===== src/rtl/pwadder_pkg.sv =====
// -----------------------------------------------------------------------------
// pwadder_pkg
// Shared definitions for the brute-force password incrementer.
//   - Charset bounds (CHAR_MIN..CHAR_MAX) and the maximum password length.
//   - Widths of the password bus and the length field.
//   - FSM state encoding.
//   - char_lsb(): maps a character index to the LSB position of that
//     character on the 160-bit bus (character 0 sits in the top byte).
// No ports.
// -----------------------------------------------------------------------------
package pwadder_pkg;

    localparam int         MAX_LEN  = 20;
    localparam logic [7:0] CHAR_MIN = 8'h20;
    localparam logic [7:0] CHAR_MAX = 8'h7E;

    localparam int PW_W  = 8 * MAX_LEN;
    localparam int LEN_W = 5;

    // Index of the last character. A carry out of this position is an overflow.
    localparam logic [LEN_W-1:0] LAST_IDX = LEN_W'(MAX_LEN - 1);
    // Longest length accepted. Larger requested lengths are clamped to this.
    localparam logic [LEN_W-1:0] LEN_CAP  = LEN_W'(MAX_LEN);

    typedef enum logic [1:0] {
        IDLE  = 2'd0,
        CARRY = 2'd1,
        DONE  = 2'd2
    } state_e;

    // Character i occupies bits [PW_W-1-8i -: 8], so its LSB is PW_W-8-8i.
    // Indices past the last character are folded onto the last one so that
    // the part-select stays in range. The FSM never uses such an index.
    function automatic logic [7:0] char_lsb(input logic [LEN_W-1:0] idx);
        logic [LEN_W-1:0] safe_idx;
        safe_idx = (idx > LAST_IDX) ? LAST_IDX : idx;
        return 8'(PW_W - 8) - {safe_idx, 3'b000};
    endfunction

endpackage


===== src/rtl/pwadder_char_inc.sv =====
// -----------------------------------------------------------------------------
// pwadder_char_inc
// Combinational single-character odometer step over the charset
// CHAR_MIN..CHAR_MAX.
// Ports:
//   char_i    in  8  current character
//   append_i  in  1  position is one past the current length (new digit)
//   char_o    out 8  next character value
//   carry_o   out 1  character wrapped and the next position must advance
// -----------------------------------------------------------------------------
module pwadder_char_inc
    import pwadder_pkg::*;
#(
    parameter logic [7:0] CHAR_MIN = pwadder_pkg::CHAR_MIN,
    parameter logic [7:0] CHAR_MAX = pwadder_pkg::CHAR_MAX
) (
    input  logic [7:0] char_i,
    input  logic       append_i,
    output logic [7:0] char_o,
    output logic       carry_o
);

    always_comb begin
        char_o  = char_i;
        carry_o = 1'b0;
        if (append_i) begin
            // A new digit starts at the lowest charset value.
            char_o = CHAR_MIN;
        end else if (char_i >= CHAR_MAX) begin
            // Wrap and carry into the next digit. Values above the charset
            // are treated as the top of the charset.
            char_o  = CHAR_MIN;
            carry_o = 1'b1;
        end else if (char_i < CHAR_MIN) begin
            // Below the charset: snap to the first valid value, no carry.
            char_o = CHAR_MIN;
        end else begin
            char_o = char_i + 8'd1;
        end
    end

endmodule


===== src/rtl/pwadder_core.sv =====
// -----------------------------------------------------------------------------
// pwadder_core
// Produces the next password in odometer order over printable ASCII
// (0x20..0x7E). Character 0 is the least-significant digit. One character
// is processed per clock. A carry out of the last character of a full-length
// password wraps the whole password to all 0x20 with length 0.
//
// Optional build macro: PWADDER_OVERFLOW_EN adds the `overflow` output,
// which flags that the last result was such a wrap.
//
// Ports:
//   clk           in  1    rising-edge clock
//   rst           in  1    synchronous active-high reset
//   in_password   in  160  input password, char i at bits [159-8i -: 8]
//   in_length     in  5    valid characters, clamped to MAX_LEN
//   trigger       in  1    start request, rising edge starts an increment
//   out_password  out 160  result password, same layout as in_password
//   out_length    out 5    result length
//   completed     out 1    result on the outputs is final
//   overflow      out 1    (PWADDER_OVERFLOW_EN only) last result wrapped
//   state_dbg     out 2    current FSM state (state_e encoding)
//
// Handshake: a request starts on the clock edge where trigger is 1 and was 0
// on the previous edge, while the FSM is in IDLE or DONE. completed drops on
// that edge and rises on the edge that writes the final character. The
// outputs then hold until the next start edge. Trigger edges seen during
// CARRY are dropped, and a held-high trigger never restarts.
// -----------------------------------------------------------------------------
module pwadder_core #(
    parameter int         MAX_LEN  = pwadder_pkg::MAX_LEN,
    parameter logic [7:0] CHAR_MIN = pwadder_pkg::CHAR_MIN,
    parameter logic [7:0] CHAR_MAX = pwadder_pkg::CHAR_MAX
) (
    input  logic                 clk,
    input  logic                 rst,
    input  logic [8*MAX_LEN-1:0] in_password,
    input  logic [4:0]           in_length,
    input  logic                 trigger,
    output logic [8*MAX_LEN-1:0] out_password,
    output logic [4:0]           out_length,
    output logic                 completed,
`ifdef PWADDER_OVERFLOW_EN
    output logic                 overflow,
`endif
    output logic [1:0]           state_dbg
);

    import pwadder_pkg::*;

    state_e                 state_q;
    logic [8*MAX_LEN-1:0]   work_q;
    logic [4:0]             len_q;
    logic [4:0]             idx_q;
    logic                   completed_q;
    logic                   trig_q;
`ifdef PWADDER_OVERFLOW_EN
    logic                   overflow_q;
`endif

    logic       start_d;
    logic [4:0] len_clamp_d;
    logic [7:0] idx_lsb;
    logic [7:0] cur_char;
    logic [7:0] nxt_char_d;
    logic       append_d;
    logic       carry_d;
    logic       wrap_all_d;

    // Rising edge of the level trigger against its registered history.
    assign start_d     = trigger & ~trig_q;
    assign len_clamp_d = (in_length > LEN_CAP) ? LEN_CAP : in_length;

    assign idx_lsb  = char_lsb(idx_q);
    assign cur_char = work_q[idx_lsb +: 8];

    // Index has walked past the last valid character: extend by one digit.
    assign append_d = (idx_q == len_q);

    pwadder_char_inc #(
        .CHAR_MIN (CHAR_MIN),
        .CHAR_MAX (CHAR_MAX)
    ) u_char_inc (
        .char_i   (cur_char),
        .append_i (append_d),
        .char_o   (nxt_char_d),
        .carry_o  (carry_d)
    );

    // A carry can only leave the last index when the length is full, since
    // idx < len holds whenever carry_d is set.
    assign wrap_all_d = carry_d && (idx_q == LAST_IDX);

    always_ff @(posedge clk) begin
        if (rst) begin
            state_q     <= IDLE;
            work_q      <= {MAX_LEN{CHAR_MIN}};
            len_q       <= 5'd0;
            idx_q       <= 5'd0;
            completed_q <= 1'b0;
            trig_q      <= 1'b0;
`ifdef PWADDER_OVERFLOW_EN
            overflow_q  <= 1'b0;
`endif
        end else begin
            trig_q <= trigger;
            case (state_q)
                IDLE, DONE: begin
                    if (start_d) begin
                        state_q     <= CARRY;
                        work_q      <= in_password;
                        len_q       <= len_clamp_d;
                        idx_q       <= 5'd0;
                        completed_q <= 1'b0;
`ifdef PWADDER_OVERFLOW_EN
                        overflow_q  <= 1'b0;
`endif
                    end
                end
                CARRY: begin
                    if (wrap_all_d) begin
                        // Full-length carry out: restart the odometer at the
                        // empty password.
                        state_q     <= DONE;
                        work_q      <= {MAX_LEN{CHAR_MIN}};
                        len_q       <= 5'd0;
                        completed_q <= 1'b1;
`ifdef PWADDER_OVERFLOW_EN
                        overflow_q  <= 1'b1;
`endif
                    end else begin
                        work_q[idx_lsb +: 8] <= nxt_char_d;
                        if (carry_d) begin
                            idx_q <= idx_q + 5'd1;
                        end else begin
                            state_q     <= DONE;
                            completed_q <= 1'b1;
                            if (append_d) begin
                                len_q <= len_q + 5'd1;
                            end
                        end
                    end
                end
                default: begin
                    state_q <= IDLE;
                end
            endcase
        end
    end

    assign out_password = work_q;
    assign out_length   = len_q;
    assign completed    = completed_q;
`ifdef PWADDER_OVERFLOW_EN
    assign overflow     = overflow_q;
`endif
    assign state_dbg    = state_q;

endmodule


===== config.mk =====
export PLATFORM = asap7
export DESIGN_NAME = pwadder_core
export DESIGN_NICKNAME = d
export VERILOG_FILES = /design/src/rtl/pwadder_pkg.sv /design/src/rtl/pwadder_char_inc.sv /design/src/rtl/pwadder_core.sv
export SDC_FILE = /design/constraint.sdc
export NUM_CORES = 1
export LEC_CHECK = 0
export ABC_AREA = 1
export BUFFER_PORTS_ARGS = -buffer_cell BUFx2_ASAP7_75t_R
export CORE_AREA = 1 1 21.9 22.1
export CORNER = TC
export DETAILED_ROUTE_END_ITERATION = 12
export DIE_AREA = 0 0 22.9 23.1
export PLACE_DENSITY_LB_ADDON = 0.1
export SETUP_SLACK_MARGIN = 40.0
export SKIP_LAST_GASP = 1
export SYNTH_ARGS = -nofsm -noshare
export SYNTH_HDL_FRONTEND = slang
export SYNTH_SLANG_ARGS = --single-unit
export TNS_END_PERCENT = 5

===== constraint.sdc =====
# times in ps, capacitances in fF
create_clock -name clk -period 750 [get_ports clk]
set_input_delay 112.5 -clock clk [delete_from_list [all_inputs] [get_ports clk]]
set_output_delay 112.5 -clock clk [all_outputs]
set_load 2 [all_outputs]

===== asap7_excerpts/config.mk =====
# From asap7/config.mk (excerpt)
# A value set with ?= is a default, which the design's own settings replace.
export DONT_USE_CELLS          = *x1p*_ASAP7* *xp*_ASAP7*
export DONT_USE_CELLS          += SDF* ICG*
export PLACE_DENSITY ?= 0.60
export MIN_ROUTING_LAYER       ?= M2
export MIN_CLK_ROUTING_LAYER   ?= M4
export MAX_ROUTING_LAYER       ?= M7

===== asap7_excerpts/tech.lef =====
# From asap7/lef/asap7_tech_1x_201209.lef (excerpt)
LAYER M2
  TYPE ROUTING ;
  DIRECTION HORIZONTAL ;
  WIDTH 0.018 ;
  PITCH 0.045 0.036 ;
END M2
LAYER M3
  TYPE ROUTING ;
  DIRECTION VERTICAL ;
  PITCH 0.036 ;
  WIDTH 0.018 ;
END M3
LAYER M4
  TYPE ROUTING ;
  DIRECTION HORIZONTAL ;
  PITCH 0.048 ;
  WIDTH 0.024 ;
END M4
LAYER M5
  TYPE ROUTING ;
  DIRECTION VERTICAL ;
  PITCH 0.048 ;
  WIDTH 0.024 ;
END M5
LAYER M6
  TYPE ROUTING ;
  DIRECTION HORIZONTAL ;
  PITCH 0.064 ;
  WIDTH 0.032 ;
END M6
LAYER M7
  TYPE ROUTING ;
  DIRECTION VERTICAL ;
  PITCH 0.064 ;
  WIDTH 0.032 ;
  TYPE ROUTING ;
  DIRECTION VERTICAL ;
END M7
# From asap7/lef/asap7sc7p5t_28_R_1x_220121a.lef (excerpt)
SITE asap7sc7p5t
  CLASS CORE ;
  SIZE 0.054 BY 0.270 ;
END asap7sc7p5t

===== asap7_excerpts/setRC.tcl =====
# From asap7/setRC.tcl (excerpt)
# Resistance in kohm and capacitance in fF, per um of wire. Final timing uses extracted values instead.
set_layer_rc -layer M2 -resistance 4.62311E-02 -capacitance 1.84542E-01
set_layer_rc -layer M3 -resistance 3.63251E-02 -capacitance 1.53955E-01
set_layer_rc -layer M4 -resistance 2.03083E-02 -capacitance 1.89434E-01
set_layer_rc -layer M5 -resistance 1.93005E-02 -capacitance 1.71593E-01
set_layer_rc -layer M6 -resistance 1.18619E-02 -capacitance 1.76146E-01
set_layer_rc -layer M7 -resistance 1.25311E-02 -capacitance 1.47030E-01
set_wire_rc -signal -resistance 3.23151E-02 -capacitance 1.73323E-01
set_wire_rc -clock -resistance 5.13971E-02 -capacitance 1.44549E-01

===== asap7_excerpts/cells.lib =====
/* Parts of the Liberty data used for synthesis and timing (excerpt, values as in the source).
   Cells: for some kinds of gate, the type with the most total area after synthesis of run 1. It
   also covers part of the worst setup path after synthesis of run 1. Some of that path's arcs have
   their delay table, with only the index points near the path's slews and loads. Units and nominal
   conditions, the same in each file, are given once. Other cells, attributes and tables are
   omitted. */
/* asap7/lib/NLDM/asap7sc7p5t_AO_RVT_TT_nldm_211120.lib.gz */
library (asap7sc7p5t_AO_RVT_TT_nldm_211120) {
  delay_model : table_lookup;
  capacitive_load_unit (1,ff);
  leakage_power_unit : "1pW";
  time_unit : "1ps";
  voltage_unit : "1V";
  input_threshold_pct_fall : 50;
  input_threshold_pct_rise : 50;
  nom_temperature : 25;
  nom_voltage : 0.7;
  output_threshold_pct_fall : 50;
  output_threshold_pct_rise : 50;
  slew_lower_threshold_pct_fall : 10;
  slew_lower_threshold_pct_rise : 10;
  slew_upper_threshold_pct_fall : 90;
  slew_upper_threshold_pct_rise : 90;
  operating_conditions (PVT_0P7V_25C) {
    process : 1;
    temperature : 25;
    voltage : 0.7;
  }
  lu_table_template (delay_template_7x7_x1) {
    variable_1 : input_net_transition;
    variable_2 : total_output_net_capacitance;
  }
  cell (AOI21x1_ASAP7_75t_R) {
    area : 0.11664;
    leakage_power () {
      value : 126.959;
    }
    pin (Y) {
      direction : output;
      function : "(!A1 * !B) + (!A2 * !B)";
      timing () {
        related_pin : "A2";
        timing_sense : negative_unate;
        timing_type : combinational;
        cell_rise (delay_template_7x7_x1) {
          index_1 ("10, 20, 40");
          index_2 ("0.36, 0.72, 1.44, 2.88, 5.76");
          values ( \
            "10.205, 11.6247, 14.4887, 20.0967, 31.2791", \
            "12.4691, 14.1163, 17.1697, 22.8172, 33.9947", \
            "15.6743, 17.6764, 21.3561, 27.8388, 39.3208" \
          );
        }
      }
    }
    pin (A1) {
      direction : input;
      capacitance : 1.11252;
      rise_capacitance : 1.09883;
      fall_capacitance : 1.11252;
    }
    pin (A2) {
      direction : input;
      capacitance : 0.963289;
      rise_capacitance : 0.963289;
      fall_capacitance : 0.962465;
    }
    pin (B) {
      direction : input;
      capacitance : 1.13437;
      rise_capacitance : 1.13437;
      fall_capacitance : 1.1324;
    }
  }
}
/* asap7/lib/NLDM/asap7sc7p5t_INVBUF_RVT_TT_nldm_220122.lib.gz */
library (asap7sc7p5t_INVBUF_RVT_TT_nldm_211120) {
  lu_table_template (delay_template_7x7_x1) {
    variable_1 : input_net_transition;
    variable_2 : total_output_net_capacitance;
  }
  cell (BUFx4f_ASAP7_75t_R) {
    area : 0.11664;
    pin (Y) {
      direction : output;
      function : "A";
      timing () {
        related_pin : "A";
        timing_sense : positive_unate;
        timing_type : combinational;
        cell_rise (delay_template_7x7_x1) {
          index_1 ("20, 40");
          index_2 ("2.88, 5.76, 11.52");
          values ( \
            "21.4466, 24.7324, 30.7449", \
            "26.5543, 29.9432, 36.0322" \
          );
        }
      }
    }
    pin (A) {
      direction : input;
      capacitance : 1.00419;
      rise_capacitance : 1.00419;
      fall_capacitance : 1.00375;
    }
  }
}
/* asap7/lib/NLDM/asap7sc7p5t_OA_RVT_TT_nldm_211120.lib.gz */
library (asap7sc7p5t_OA_RVT_TT_nldm_211120) {
  lu_table_template (delay_template_7x7_x1) {
    variable_1 : input_net_transition;
    variable_2 : total_output_net_capacitance;
  }
  cell (OAI21x1_ASAP7_75t_R) {
    area : 0.11664;
    leakage_power () {
      value : 140.085;
    }
    pin (Y) {
      direction : output;
      function : "(!A1 * !A2) + (!B)";
      timing () {
        related_pin : "A2";
        timing_sense : negative_unate;
        timing_type : combinational;
        cell_rise (delay_template_7x7_x1) {
          index_1 ("20, 40, 80");
          index_2 ("5.76, 11.52");
          values ( \
            "34.0502, 56.3046", \
            "39.3948, 61.8334", \
            "49.1045, 72.5953" \
          );
        }
      }
    }
    pin (A1) {
      direction : input;
      capacitance : 1.1124;
      rise_capacitance : 1.1124;
      fall_capacitance : 1.09705;
    }
    pin (A2) {
      direction : input;
      capacitance : 0.952497;
      rise_capacitance : 0.952497;
      fall_capacitance : 0.952422;
    }
    pin (B) {
      direction : input;
      capacitance : 1.25069;
      rise_capacitance : 1.24855;
      fall_capacitance : 1.25069;
    }
  }
}
/* asap7/lib/NLDM/asap7sc7p5t_SEQ_RVT_TT_nldm_220123.lib */
library (asap7sc7p5t_SEQ_RVT_TT_nldm_220123) {
  lu_table_template (delay_template_7x7) {
    variable_1 : input_net_transition;
    variable_2 : total_output_net_capacitance;
  }
  cell (DFFHQNx1_ASAP7_75t_R) {
    area : 0.2916;
    leakage_power () {
      value : 229.737;
    }
    pin (QN) {
      direction : output;
      function : "IQN";
      timing () {
        related_pin : "CLK";
        timing_sense : non_unate;
        timing_type : rising_edge;
        cell_fall (delay_template_7x7) {
          index_1 ("5, 10");
          index_2 ("1.44, 2.88");
          values ( \
            "50.6291, 58.9449", \
            "52.3665, 60.6831" \
          );
        }
      }
    }
    pin (CLK) {
      direction : input;
      capacitance : 0.474736;
      rise_capacitance : 0.474467;
      fall_capacitance : 0.474736;
    }
    pin (D) {
      direction : input;
      capacitance : 0.558822;
      rise_capacitance : 0.558822;
      fall_capacitance : 0.555706;
    }
    ff (IQN,IQNN) {
      clocked_on : "CLK";
      next_state : "!D";
    }
  }
}
/* asap7/lib/NLDM/asap7sc7p5t_SIMPLE_RVT_TT_nldm_211120.lib.gz */
library (asap7sc7p5t_SIMPLE_RVT_TT_nldm_211120) {
  lu_table_template (delay_template_7x7_x1) {
    variable_1 : input_net_transition;
    variable_2 : total_output_net_capacitance;
  }
  cell (NOR2x1_ASAP7_75t_R) {
    area : 0.08748;
    leakage_power () {
      value : 82.0628;
    }
    pin (Y) {
      direction : output;
      function : "(!A * !B)";
    }
    pin (A) {
      direction : input;
      capacitance : 1.00136;
      rise_capacitance : 0.963743;
      fall_capacitance : 1.00136;
    }
    pin (B) {
      direction : input;
      capacitance : 1.01718;
      rise_capacitance : 1.01718;
      fall_capacitance : 1.01471;
    }
  }
  cell (NOR2x2_ASAP7_75t_R) {
    area : 0.1458;
    pin (Y) {
      direction : output;
      function : "(!A * !B)";
      timing () {
        related_pin : "B";
        timing_sense : negative_unate;
        timing_type : combinational;
        cell_fall (delay_template_7x7_x1) {
          index_1 ("40, 80");
          index_2 ("2.88, 5.76, 11.52, 23.04");
          values ( \
            "19.7415, 26.3428, 36.6075, 55.2911", \
            "26.1443, 35.2838, 48.8873, 69.9344" \
          );
        }
      }
    }
    pin (A) {
      direction : input;
      capacitance : 1.93079;
      rise_capacitance : 1.86264;
      fall_capacitance : 1.93079;
    }
    pin (B) {
      direction : input;
      capacitance : 2.05083;
      rise_capacitance : 2.05083;
      fall_capacitance : 2.04352;
    }
  }
}

Cells and area after synthesis of run 1, for the excerpt's cell types
cells by type
  library cell      number  total area (um^2)
  DFFHQNx1          174     50.738
  AOI21x1           309     36.042
  OAI21x1           280     32.659
  NOR2x1            199     17.409
  BUFx4f            7       0.816
  NOR2x2            5       0.729
  other types (26)  901     76.982
  total             1875    215.376

Worst setup path after synthesis of run 1, arc by arc
Ideal clock, no wire load.

launch
  path kind = flip-flop to flip-flop
  clock arrival at the launching flip-flop = 0.0 ps

arc by arc
  library cell  timing arc  transitions  input transition (ps)  fanout  load capacitance (fF)  cell delay (ps)
  DFFHQNx1      CLK->QN     rise->fall   0.0                    3       2.86                   57.1
  INVx2         A->Y        fall->rise   34.8                   8       8.98                   32.5
  NOR2x2        B->Y        rise->fall   44.8                   9       8.49                   32.5
  INVx2         A->Y        fall->rise   38.1                   6       6.40                   28.4
  BUFx4f        A->Y        rise->rise   35.3                   10      11.34                  34.6
  AOI21x1       B->Y        rise->fall   29.1                   1       1.00                   13.5
  NOR2x1        A->Y        fall->rise   15.1                   2       1.57                   15.9
  INVx1         A->Y        rise->fall   20.6                   1       0.96                   11.3
  AOI21x1       A2->Y       fall->rise   11.9                   1       0.96                   13.1
  AOI21x1       A2->Y       rise->fall   18.8                   1       0.96                   11.5
  AOI21x1       A2->Y       fall->rise   19.0                   4       4.21                   27.7
  NAND2x1       A->Y        rise->fall   43.5                   1       1.10                   15.2
  OAI21x1       A1->Y       fall->rise   14.8                   3       3.85                   25.8
  NAND2x1       B->Y        rise->fall   40.8                   2       1.97                   19.3
  OAI21x1       A2->Y       fall->rise   22.9                   7       6.24                   36.7
  BUFx6f        A->Y        rise->rise   61.2                   10      9.70                   33.8
  OAI21x1       A2->Y       rise->fall   19.9                   9       8.27                   33.2
  AO21x1        A1->Y       fall->fall   60.4                   1       1.00                   35.0
  NOR2x1        A->Y        fall->rise   13.0                   1       0.56                   11.1

at the end point
  arrival = 488.1 ps
  required time = 729.7 ps
  setup slack = 241.6 ps

==> results.txt, run 1 <==
largest net degree at the start of global routing: 64
crit-path max FO: 63
Slew Limit Fails: 0
total of max-cap violations: 0
Cells after Synth: 1875
count of different cell masters after synthesis: 32
Fmax: 1400 MHz
wire length on M3: 3.45 mm
M4 WL post-DR: 898 µm
crit path kind: flip-flop to flip-flop
synthesis-to-layout area growth: 12.6%
total gr overflow: 0
CP arrival: 793 ps
Synthesized Nets: 2043
Worst Setup End Kind: flip-flop
# fillers: 2590
Fin Setup TNS: 0 ps
top-count cell post-synth: AOI21x1
number of top-level pins: 336
dpl hpwl: 5.69 mm
YS warnings: 1
Num CTS Buffers: 17
Root Buffer Master: BUFx4
Startpoint Class: flip-flop
peak supply drop: 2.02 mV
crit path cell chain: INVx2 -> AOI21x1 -> BUFx6f -> AOI21x1 -> OAI21x1 -> AOI21x1 -> OAI21x1 -> OAI21x1 -> INVx2 -> NAND2x1 -> OAI21x1 -> NAND2x1 -> OAI21x1 -> BUFx3 -> NOR2x1 -> INVx1 -> NOR2x1 -> NOR2x1 -> NOR2x1
most instantiated cells after synthesis: 309 x AOI21x1, 280 x OAI21x1, 266 x INVx1
wire per inst: 3.12 µm
first-pass GRT wire length: 10.3 mm
hold path startpoint: in_password[23]
FFs w/ async S/R, synth: 0%
hold-fix buffers at CTS: 0
GP Congestion: 0.654
status: complete, no violations
Worst-Margin Slew: 286 ps
Post-Syn Area: 215 µm²
core area: 433 µm²
Max Used Layer: M5
GRT Resource Usage Total: 16.2%
Buf/Inv on CP: 5
synth top area cells: DFFHQNx1 24%, AOI21x1 17%, OAI21x1 15%
CP Launch Point: idx_q[4]
Synth area leader: DFFHQNx1
vias in the first global route: 16300
CTS tree: done
Port Buf Inserts: 335
leak pwr: 195 nW
number of synthesized register bits: 174
unrepaired setup endpoints after global routing: yes
Reg area: 50.8 µm²
Initial DRC Count: 295
Cells after DPL: 2265
Worst-Skew Late Latency: 95 ps
fin crit period: 714 ps
Final period util: 95.2%
M2 Wirelength: 2.60 mm
critical path required time: 829 ps
CTS sink cnt: 174
DIE AREA: 529 µm²
crit-path max cell delay: 89 ps
max_slew headroom: 10.5%
Max Buffers Root-to-Sink: 2
worst hold path class: primary input to flip-flop
Multi-input gate area: 142 µm²
DRT Pass-1 Iters: 4
die height: 23.1 µm
PD cells: 6090 nW/µm²
Post-Syn Area per Cell: 0.115 µm²
CP dominant cell by count: OAI21x1
main flop type after synthesis: DFFHQNx1
crit-path leading delay family: compound AO/OA/AOI/OAI gates
diodes inserted: 0
share of layout cells above drive strength 1: 25.2%
post-synth top area share: 23.6%
vias after detailed routing: 18400
r2r startpoint: idx_q[4]
Layout Nets: 2305
Worst Clk Skew: 7.37 ps
Worst-path clk slew: 19 ps
drt total wl: 7.18 mm
Vias/cell: 7.99
Max stage delay cell, worst path: DFFHQNx2
Layout Cells excl Fill: 2303
final-report hold violation count: 0
Max H-tree Level: 4
sequential-to-total area share from yosys stat: 23.6%
antenna viol nets, final: 0
# rows: 77
remaining routing DRC violations: 0
Initial Util: 49.7%
Die Wd: 22.9 µm
final setup fails: 0
==> through the flow <==
| step | worst slack, ps | instance area (µm²) | power [mW] | util [%] | hold WS, ps |
|---|---|---|---|---|---|
| final | 36.0 | 242 | 1.48 | 55.9 | 40.9 |
| after global routing | 33.4 | 242 | 1.52 | 55.9 | 33.0 |
| after CTS | 68.9 | 242 | 1.47 | 55.8 | 34.2 |
| after detailed placement | 67.2 | 237 | 1.23 | 54.6 | 63.4 |
| after global placement | 67.9 | 237 | 1.23 | 54.6 | 62.8 |
| after floorplan | 242 | 215 | 1.06 | - | 64.4 |
==> tightest hold or removal path: cells and delay by family <==
family                 cells  cell delay [ps]
buffers and inverters      1               16
AND/OR/NAND/NOR            1               12
AO/OA/AOI/OAI              1               10
==> what timing repair did <==
item,4_1_cts,5_1_grt
endpoints found under the setup margin,0,121
gates resized for setup,0,2
setup buffers,0,7
endpoints found under the hold margin,0,0
==> routing by layer <==
metal  vias to the layer above  track usage (%)
M7                           -                0
M6                           0                0
M5                           0             3.65
M4                         254             5.88
M3                        1442             32.4
M2                       10100             37.0
M1                        6637                -
==> layout by cell type (no fill, tap or decap), types with 22 or more instances in the layout <==
cell type / instances
AND2x2: 85
AND3x1: 25
AO21x1: 59
AOI21x1: 309
BUFx2: 336
BUFx3: 24
DFFHQNx1: 172
INVx1: 263
NAND2x1: 168
NAND3x1: 63
NOR2x1: 198
NOR3x1: 22
OAI21x1: 280
==> logic make-up (layout without fill, tap and decap cells) <==
family	count (synthesis)	in the layout	synth area share, %
XOR/XNOR	13	13	0.968
flip-flops	174	174	23.6
buffers and inverters	395	669	10.4
AND/OR/NAND/NOR	598	598	27.8
AO/OA/AOI/OAI	695	695	37.3
==> power breakdown <==
group / internal (mW) / total [mW] / switching [mW] / leakage (nW)
clock network: 0.130 / 0.243 / 0.113 / 7.44
logic: 0.269 / 0.824 / 0.555 / 148
registers: 0.368 / 0.411 / 0.0428 / 39.3
total: 0.767 / 1.48 / 0.711 / 195
==> sequential cells by signal, summed over array words and instances (netlist names) <==
register,flops
idx_q,5
state_dbg,2
out_password,160
out_length,5
trig_q,1
completed,1
==> layout make-up <==
class                           count  area share [%]
Clock buffer                       25            1.92
Inverter                          272            4.99
Timing Repair Buffer              366            11.4
Sequential cell                   174            20.9
Multi-Input combinational cell   1306            58.7
Clock inverter                      6           0.223
Tap cell                          154            1.85
==> final timing paths <==
| check | end | slack (ps) | depth (start not counted) |
|---|---|---|---|
| worst max-delay path | out_password[155] | 36 | 19 |
| worst max register to register | out_password[155] | 36 | 19 |
| worst min-delay path | out_password[23] | 41 | 3 |
| worst min register to register | completed | 63 | 3 |
(Power assumes the default switching activity.)
==> run 2, diff against run 1 <==
==> constraint.sdc (replaced) <==
# times in ps, capacitances in fF
create_clock -name clk -period 660 [get_ports clk]
set_input_delay 99 -clock clk [delete_from_list [all_inputs] [get_ports clk]]
set_output_delay 99 -clock clk [all_outputs]
set_load 2 [all_outputs]
==> results.txt, run 2 (synthesis results as in run 1) <==
Worst Setup End Kind: flip-flop (unchanged)
most common cell after layout, fill and taps aside: BUFx2 (unchanged)
Num CTS Buffers: 17 (unchanged)
diodes inserted: 0 (unchanged)
Port Buf Inserts: 335 (unchanged)
hold path startpoint: trigger (was in_password[23])
clock share of power: 17.0% (was 16.4%)
# rows: 77 (unchanged)
Fmax: 1580 MHz (was 1400 MHz)
NetSw: 824 µW (was 711 µW)
CTS tree: done (unchanged)
PD cells: 7040 nW/µm² (was 6090 nW/µm²)
peak supply drop: 2.66 mV (was 2.02 mV)
fin crit period: 634 ps (was 714 ps)
Finished Cell Area: 247 µm² (was 242 µm²)
Fin Setup TNS: 0 ps (unchanged)
unrepaired setup endpoints after global routing: yes (unchanged)
Layout Nets: 2337 (was 2305)
share of layout cells above drive strength 1: 26.7% (was 25.2%)
die height: 23.1 µm (unchanged)
total of max-cap violations: 0 (unchanged)
DRT Pass-1 Iters: 5 (was 4)
Sequential Power Share: 26.9% (was 27.8%)
crit-path max FO: 63 (unchanged)
Max H-tree Level: 4 (unchanged)
Root Buffer Master: BUFx4 (unchanged)
Pint: 916 µW (was 767 µW)
Worst-Skew Late Latency: 92 ps (was 95 ps)
critical path required time: 734 ps (was 829 ps)
Worst-Margin Slew: 280 ps (was 286 ps)
# fillers: 2482 (was 2590)
R2R Setup Slk: 26 ps (was 36 ps)
DIE AREA: 529 µm² (unchanged)
power share of the combinational group: 56.1% (was 55.8%)
synthesis-to-layout area growth: 14.7% (was 12.6%)
dpl hpwl: 5.66 mm (was 5.69 mm)
Max Buffers Root-to-Sink: 2 (unchanged)
vias in the first global route: 16200 (was 16300)
Buf/Inv on CP: 3 (was 5)
Worst Clk Skew: 6.83 ps (was 7.37 ps)
Reg area: 50.8 µm² (about the same)
leak pwr: 202 nW (was 195 nW)
Largest register FFs: 160 (unchanged)
Slew Limit Fails: 0 (unchanged)
core area: 433 µm² (unchanged)
CTS sink cnt: 174 (unchanged)
Initial Util: 49.7% (unchanged)
r2r startpoint: idx_q[2] (was idx_q[4])
worst hold path class: primary input to flip-flop (unchanged)
status: complete, no violations (unchanged)
Max stage delay cell, worst path: DFFHQNx2 (unchanged)
FF-to-FF path depth: 17 (was 19)
wire per inst: 3.04 µm (was 3.12 µm)
first-pass GRT wire length: 10.1 mm (was 10.3 mm)
Vias/cell: 7.88 (was 7.99)
final setup fails: 0 (unchanged)
number of top-level pins: 336 (unchanged)
crit path cell chain: NAND2x2 -> AOI21x1 -> BUFx8 -> AOI21x1 -> OAI21x1 -> AOI21x1 -> OAI21x1 -> OAI21x1 -> INVx2 -> NAND2x1 -> OAI21x1 -> NAND2x1 -> OAI21x1 -> BUFx3 -> OAI21x1 -> AOI21x1 -> AOI21x1 (was INVx2 -> AOI21x1 -> BUFx6f -> AOI21x1 -> OAI21x1 -> AOI21x1 -> OAI21x1 -> OAI21x1 -> INVx2 -> NAND2x1 -> OAI21x1 -> NAND2x1 -> OAI21x1 -> BUFx3 -> NOR2x1 -> INVx1 -> NOR2x1 -> NOR2x1 -> NOR2x1)
Initial DRC Count: 261 (was 295)
final-report hold violation count: 0 (unchanged)
Worst-path clk slew: 17 ps (was 19 ps)
remaining routing DRC violations: 0 (unchanged)
Worst Hold Path Cells: 2 (was 3)
Multi-input gate area: 143 µm² (was 142 µm²)
GRT Resource Usage Total: 15.8% (was 16.2%)
Final period util: 96.0% (was 95.2%)
Placed Area: 238 µm² (was 237 µm²)
CP dominant cell by count: OAI21x1 (unchanged)
r2r endpoint: out_password[153] (was out_password[155])
antenna viol nets, final: 0 (unchanged)
GP Congestion: 0.655 (was 0.654)
crit-path leading delay family: compound AO/OA/AOI/OAI gates (unchanged)
Die Wd: 22.9 µm (unchanged)
CP arrival: 708 ps (was 793 ps)
Hold Path End: trig_q (was out_password[23])
Critical Path Stages: 17 (was 19)
drt total wl: 7.09 mm (was 7.18 mm)
switch share: 47.3% (was 48.1%)
vias after detailed routing: 18400 (about the same)
crit-path max cell delay: 79 ps (was 89 ps)
max_slew headroom: 12.4% (was 10.5%)
most frequent cells in the layout: 339 x BUFx2, 309 x AOI21x1, 280 x OAI21x1 (was 336 x BUFx2, 309 x AOI21x1, 280 x OAI21x1)
largest net degree at the start of global routing: 66 (was 64)
Startpoint Class: flip-flop (unchanged)
crit path kind: flip-flop to flip-flop (unchanged)
total gr overflow: 0 (unchanged)
==> run 2: cell types whose count changed in the layout (fill, tap and decap cells not counted) <==
cell | before | now
BUFx8 | 0 | 1
NOR2x1 | 198 | 191
INVx6 | 1 | 0
BUFx3 | 24 | 44
DFFHQNx2 | 2 | 3
BUFx6f | 6 | 16
BUFx24 | 1 | 2
BUFx10 | 18 | 22
DFFHQNx1 | 172 | 171
NOR2x2 | 6 | 13
BUFx2 | 336 | 339
BUFx4f | 5 | 0
==> run 2: worst reg2reg max path, delay by kind of cell, from the launching register on <==
family          cells  stage delay (ps)
compound gates     11              341
flops               1               79
simple gates        3               79
buf+inv             3              121
==> run 2: layer usage <==
metal  track usage (%)  vias up  wire length (µm)
M7                   0        -                 3
M6                   0        2                 1
M5                4.45        6               287
M4                5.65      270               854
M3                31.4     1424              3360
M2                35.7    10000              2580
M1                   -     6703                 -
==> run 2: layout make-up <==
class	count	share of cell area [%]
multi-input combinational	1306	57.8
sequential	174	20.6
timing repair buffer	398	12.6
inverter	272	4.90
clock buffer	27	2.17
tap	154	1.82
clock inverter	5	0.171
==> run 2: how the worst max path moves through the flow <==
stage	start	to	slack (ps)
floorplan	idx_q[4]	out_password[152]	152
global placement	idx_q[3]	out_password[117]	20
detailed placement	idx_q[3]	out_password[117]	10
CTS	idx_q[3]	out_password[126]	21
global route	idx_q[2]	out_password[153]	14
finish	idx_q[2]	out_password[153]	26
==> run 2: power groups by stage <==
| stage | logic [mW] | registers (mW) | clock network [mW] |
|---|---|---|---|
| 6_report | 0.976 | 0.468 | 0.296 |
| 5_1_grt | 1.01 | 0.471 | 0.306 |
| 4_1_cts | 0.931 | 0.469 | 0.296 |
| 3_5_place_dp | 0.926 | 0.479 | 0 |
| 3_3_place_gp | 0.924 | 0.480 | 0 |
| 2_1_floorplan | 0.739 | 0.464 | 0 |
==> run 2: what timing repair did <==
action                     in CTS  in global routing
hold buffers                    0                  0
resized for setup               3                 11
pin swaps                       0                 10
setup buffers                   1                 27
setup endpoints to repair      66                150
==> run 2: stage by stage <==
| stage | power, mW | util [%] | hold slack (ps) | setup WS (ps) | instances |
|---|---|---|---|---|---|
| final | 1.74 | 57.0 | 30.3 | 26.2 | 2336 |
| after CTS | 1.70 | 56.2 | 24.1 | 20.9 | 2309 |
| after floorplan | 1.20 | - | 64.4 | 152 | 1875 |
| after global placement | 1.40 | 54.8 | 63.3 | 19.6 | 2276 |
| after detailed placement | 1.41 | 54.8 | 64.3 | 10.1 | 2276 |
| after global routing | 1.79 | 57.0 | 22.6 | 14.4 | 2336 |
==> run 3, diff against run 2 <==
--- a/config.mk
+++ b/config.mk
@@ -7,10 +7,10 @@
 export LEC_CHECK = 0
 export ABC_AREA = 1
 export BUFFER_PORTS_ARGS = -buffer_cell BUFx2_ASAP7_75t_R
-export CORE_AREA = 1 1 21.9 22.1
+export CORE_AREA = 1 1 20.6 20.8
 export CORNER = TC
 export DETAILED_ROUTE_END_ITERATION = 12
-export DIE_AREA = 0 0 22.9 23.1
+export DIE_AREA = 0 0 21.6 21.8
 export PLACE_DENSITY_LB_ADDON = 0.1
 export SETUP_SLACK_MARGIN = 40.0
 export SKIP_LAST_GASP = 1
==> results.txt, run 3 (synthesis results as in run 1) <==
vias after detailed routing: 18200 (was 18400)
r2r startpoint: idx_q[2] (unchanged)
peak supply drop: 2.68 mV (was 2.66 mV)
core area: 385 µm² (was 433 µm²)
Multi-input gate area: 143 µm² (unchanged)
GRT Resource Usage Total: 16.9% (was 15.8%)
wire per inst: 2.87 µm (was 3.04 µm)
crit-path max FO: 62 (was 63)
worst hold path class: primary input to flip-flop (unchanged)
unrepaired setup endpoints after global routing: yes (unchanged)
wire length on M3: 3.31 mm (was 3.36 mm)
Pint: 924 µW (was 916 µW)
status: complete, no violations (unchanged)
Num CTS Buffers: 17 (unchanged)
final setup fails: 0 (unchanged)
setup slack after layout: 17.3 ps (was 26.2 ps)
Port Buf Inserts: 335 (unchanged)
die height: 21.8 µm (was 23.1 µm)
critical path required time: 736 ps (was 734 ps)
synthesis-to-layout area growth: 14.9% (was 14.7%)
Sequential Power Share: 26.6% (was 26.9%)
Max Buffers Root-to-Sink: 2 (unchanged)
remaining routing DRC violations: 0 (unchanged)
Root Buffer Master: BUFx4 (unchanged)
Worst-Skew Late Latency: 91 ps (was 92 ps)
Reg area: 50.8 µm² (about the same)
diodes inserted: 0 (unchanged)
vias in the first global route: 16400 (was 16200)
max_slew headroom: 25.1% (was 12.4%)
DIE AREA: 471 µm² (was 529 µm²)
Max H-tree Level: 4 (unchanged)
Die Wd: 21.6 µm (was 22.9 µm)
NetSw: 827 µW (was 824 µW)
CP Launch Point: idx_q[2] (unchanged)
CTS tree: done (unchanged)
Worst Clk Skew: 6.91 ps (was 6.83 ps)
fin crit period: 643 ps (was 634 ps)
total of max-cap violations: 0 (unchanged)
Fin Setup TNS: 0 ps (unchanged)
switch share: 47.2% (was 47.3%)
Vias/cell: 7.83 (was 7.88)
final-report hold violation count: 0 (unchanged)
M4 WL post-DR: 829 µm (was 854 µm)
antenna viol nets, final: 0 (unchanged)
drt total wl: 6.67 mm (was 7.09 mm)
# rows: 73 (was 77)
most common cell after layout, fill and taps aside: BUFx2 (unchanged)
PD cells: 7080 nW/µm² (was 7040 nW/µm²)
Final period util: 97.4% (was 96.0%)
Startpoint Class: flip-flop (unchanged)
Largest register FFs: 160 (unchanged)
Slew Limit Fails: 0 (unchanged)
Worst Setup End Kind: flip-flop (unchanged)
number of top-level pins: 336 (unchanged)
Worst-path clk slew: 21 ps (was 17 ps)
total gr overflow: 0 (unchanged)
leak pwr: 203 nW (was 202 nW)
power share of the combinational group: 55.2% (was 56.1%)
clock share of power: 18.2% (was 17.0%)
largest net degree at the start of global routing: 76 (was 66)
Fmax: 1560 MHz (was 1580 MHz)
dpl ws: 16.7 ps (was 10.1 ps)
# fillers: 2254 (was 2482)
CTS sink cnt: 174 (unchanged)
CP arrival: 718 ps (was 708 ps)
Layout Nets: 2329 (was 2337)
Tot Pwr: 1.75 mW (was 1.74 mW)
GP Congestion: 0.652 (was 0.655)
M2 Wirelength: 2.26 mm (was 2.58 mm)
dpl hpwl: 5.30 mm (was 5.66 mm)
share of layout cells above drive strength 1: 26.4% (was 26.7%)
Worst-Margin Slew: 240 ps (was 280 ps)
Hold WS: 31.3 ps (was 30.3 ps)
crit path kind: flip-flop to flip-flop (unchanged)
Initial Util: 55.9% (was 49.7%)
most frequent cells in the layout: 336 x BUFx2, 309 x AOI21x1, 280 x OAI21x1 (was 339 x BUFx2, 309 x AOI21x1, 280 x OAI21x1)
hold path startpoint: in_password[79] (was trigger)
first-pass GRT wire length: 9.67 mm (was 10.1 mm)
R2R Setup Slk: 17 ps (was 26 ps)
Initial DRC Count: 349 (was 261)
DRT Pass-1 Iters: 6 (was 5)
[run 3: changes by cell type in the layout (fill, tap and decap cells not counted), sizes merged]
cell	previous run	this run
CKINVDC	0	4
BUF	425	413
[run 3: power by group through the flow]
| stage | registers [mW] | logic [mW] | clock network [mW] |
|---|---|---|---|
| 6_report | 0.466 | 0.967 | 0.318 |
| 5_1_grt | 0.468 | 0.999 | 0.327 |
| 4_1_cts | 0.466 | 0.930 | 0.318 |
| 3_5_place_dp | 0.478 | 0.923 | 0 |
| 3_3_place_gp | 0.478 | 0.918 | 0 |
| 2_1_floorplan | 0.464 | 0.739 | 0 |
[run 3: metal layers]
layer  GRT usage [%]  share of wire, %
M2              37.9                34
M6                 0                 0
M7                 0                 0
M3              34.7                50
M5              4.78               3.9
M4              4.95                12
[run 3: worst paths after layout]
path,cells past startpoint,end
max,17,out_password[101]
min,3,out_password[79]
max reg2reg,17,out_password[101]
min reg2reg,3,completed
[run 3: timing repair]
item                       CTS  global route
setup buffers                5            15
pin swaps                    2             7
hold buffers                 0             0
setup endpoints to repair  100           147
gates cloned                 0             0
gates resized for setup      0            10
[run 3: metrics by stage]
step | cell area (µm²) | cells | util (%)
after floorplan | 215 | 1875 | -
after global placement | 238 | 2268 | 61.6
after detailed placement | 238 | 2268 | 61.6
after CTS | 245 | 2305 | 63.7
after global routing | 247 | 2320 | 64.2
final | 247 | 2320 | 64.2
[run 3: final cells by class]
cell class / count / area share, %
Clock buffer: 23 / 2.18
Tap cell: 146 / 1.72
Inverter: 272 / 4.90
Timing Repair Buffer: 390 / 12.3
Sequential cell: 174 / 20.5
Clock inverter: 9 / 0.707
Multi-Input combinational cell: 1306 / 57.7
[run 3: worst max-delay path, cell delays in order, from the launching register on]
cell	delay, ps
DFFHQNx2	82
AOI21x1	31
BUFx10	41
OAI21x1	34
INVx1	19
OAI21x1	13
AOI21x1	20
AOI21x1	17
AOI21x1	25
NAND2x1	21
NOR2x1	16
AOI21x1	21
NOR2x1	25
AOI21x1	27
BUFx6f	36
AOI21x1	73
OAI21x1	31
OAI21x1	18
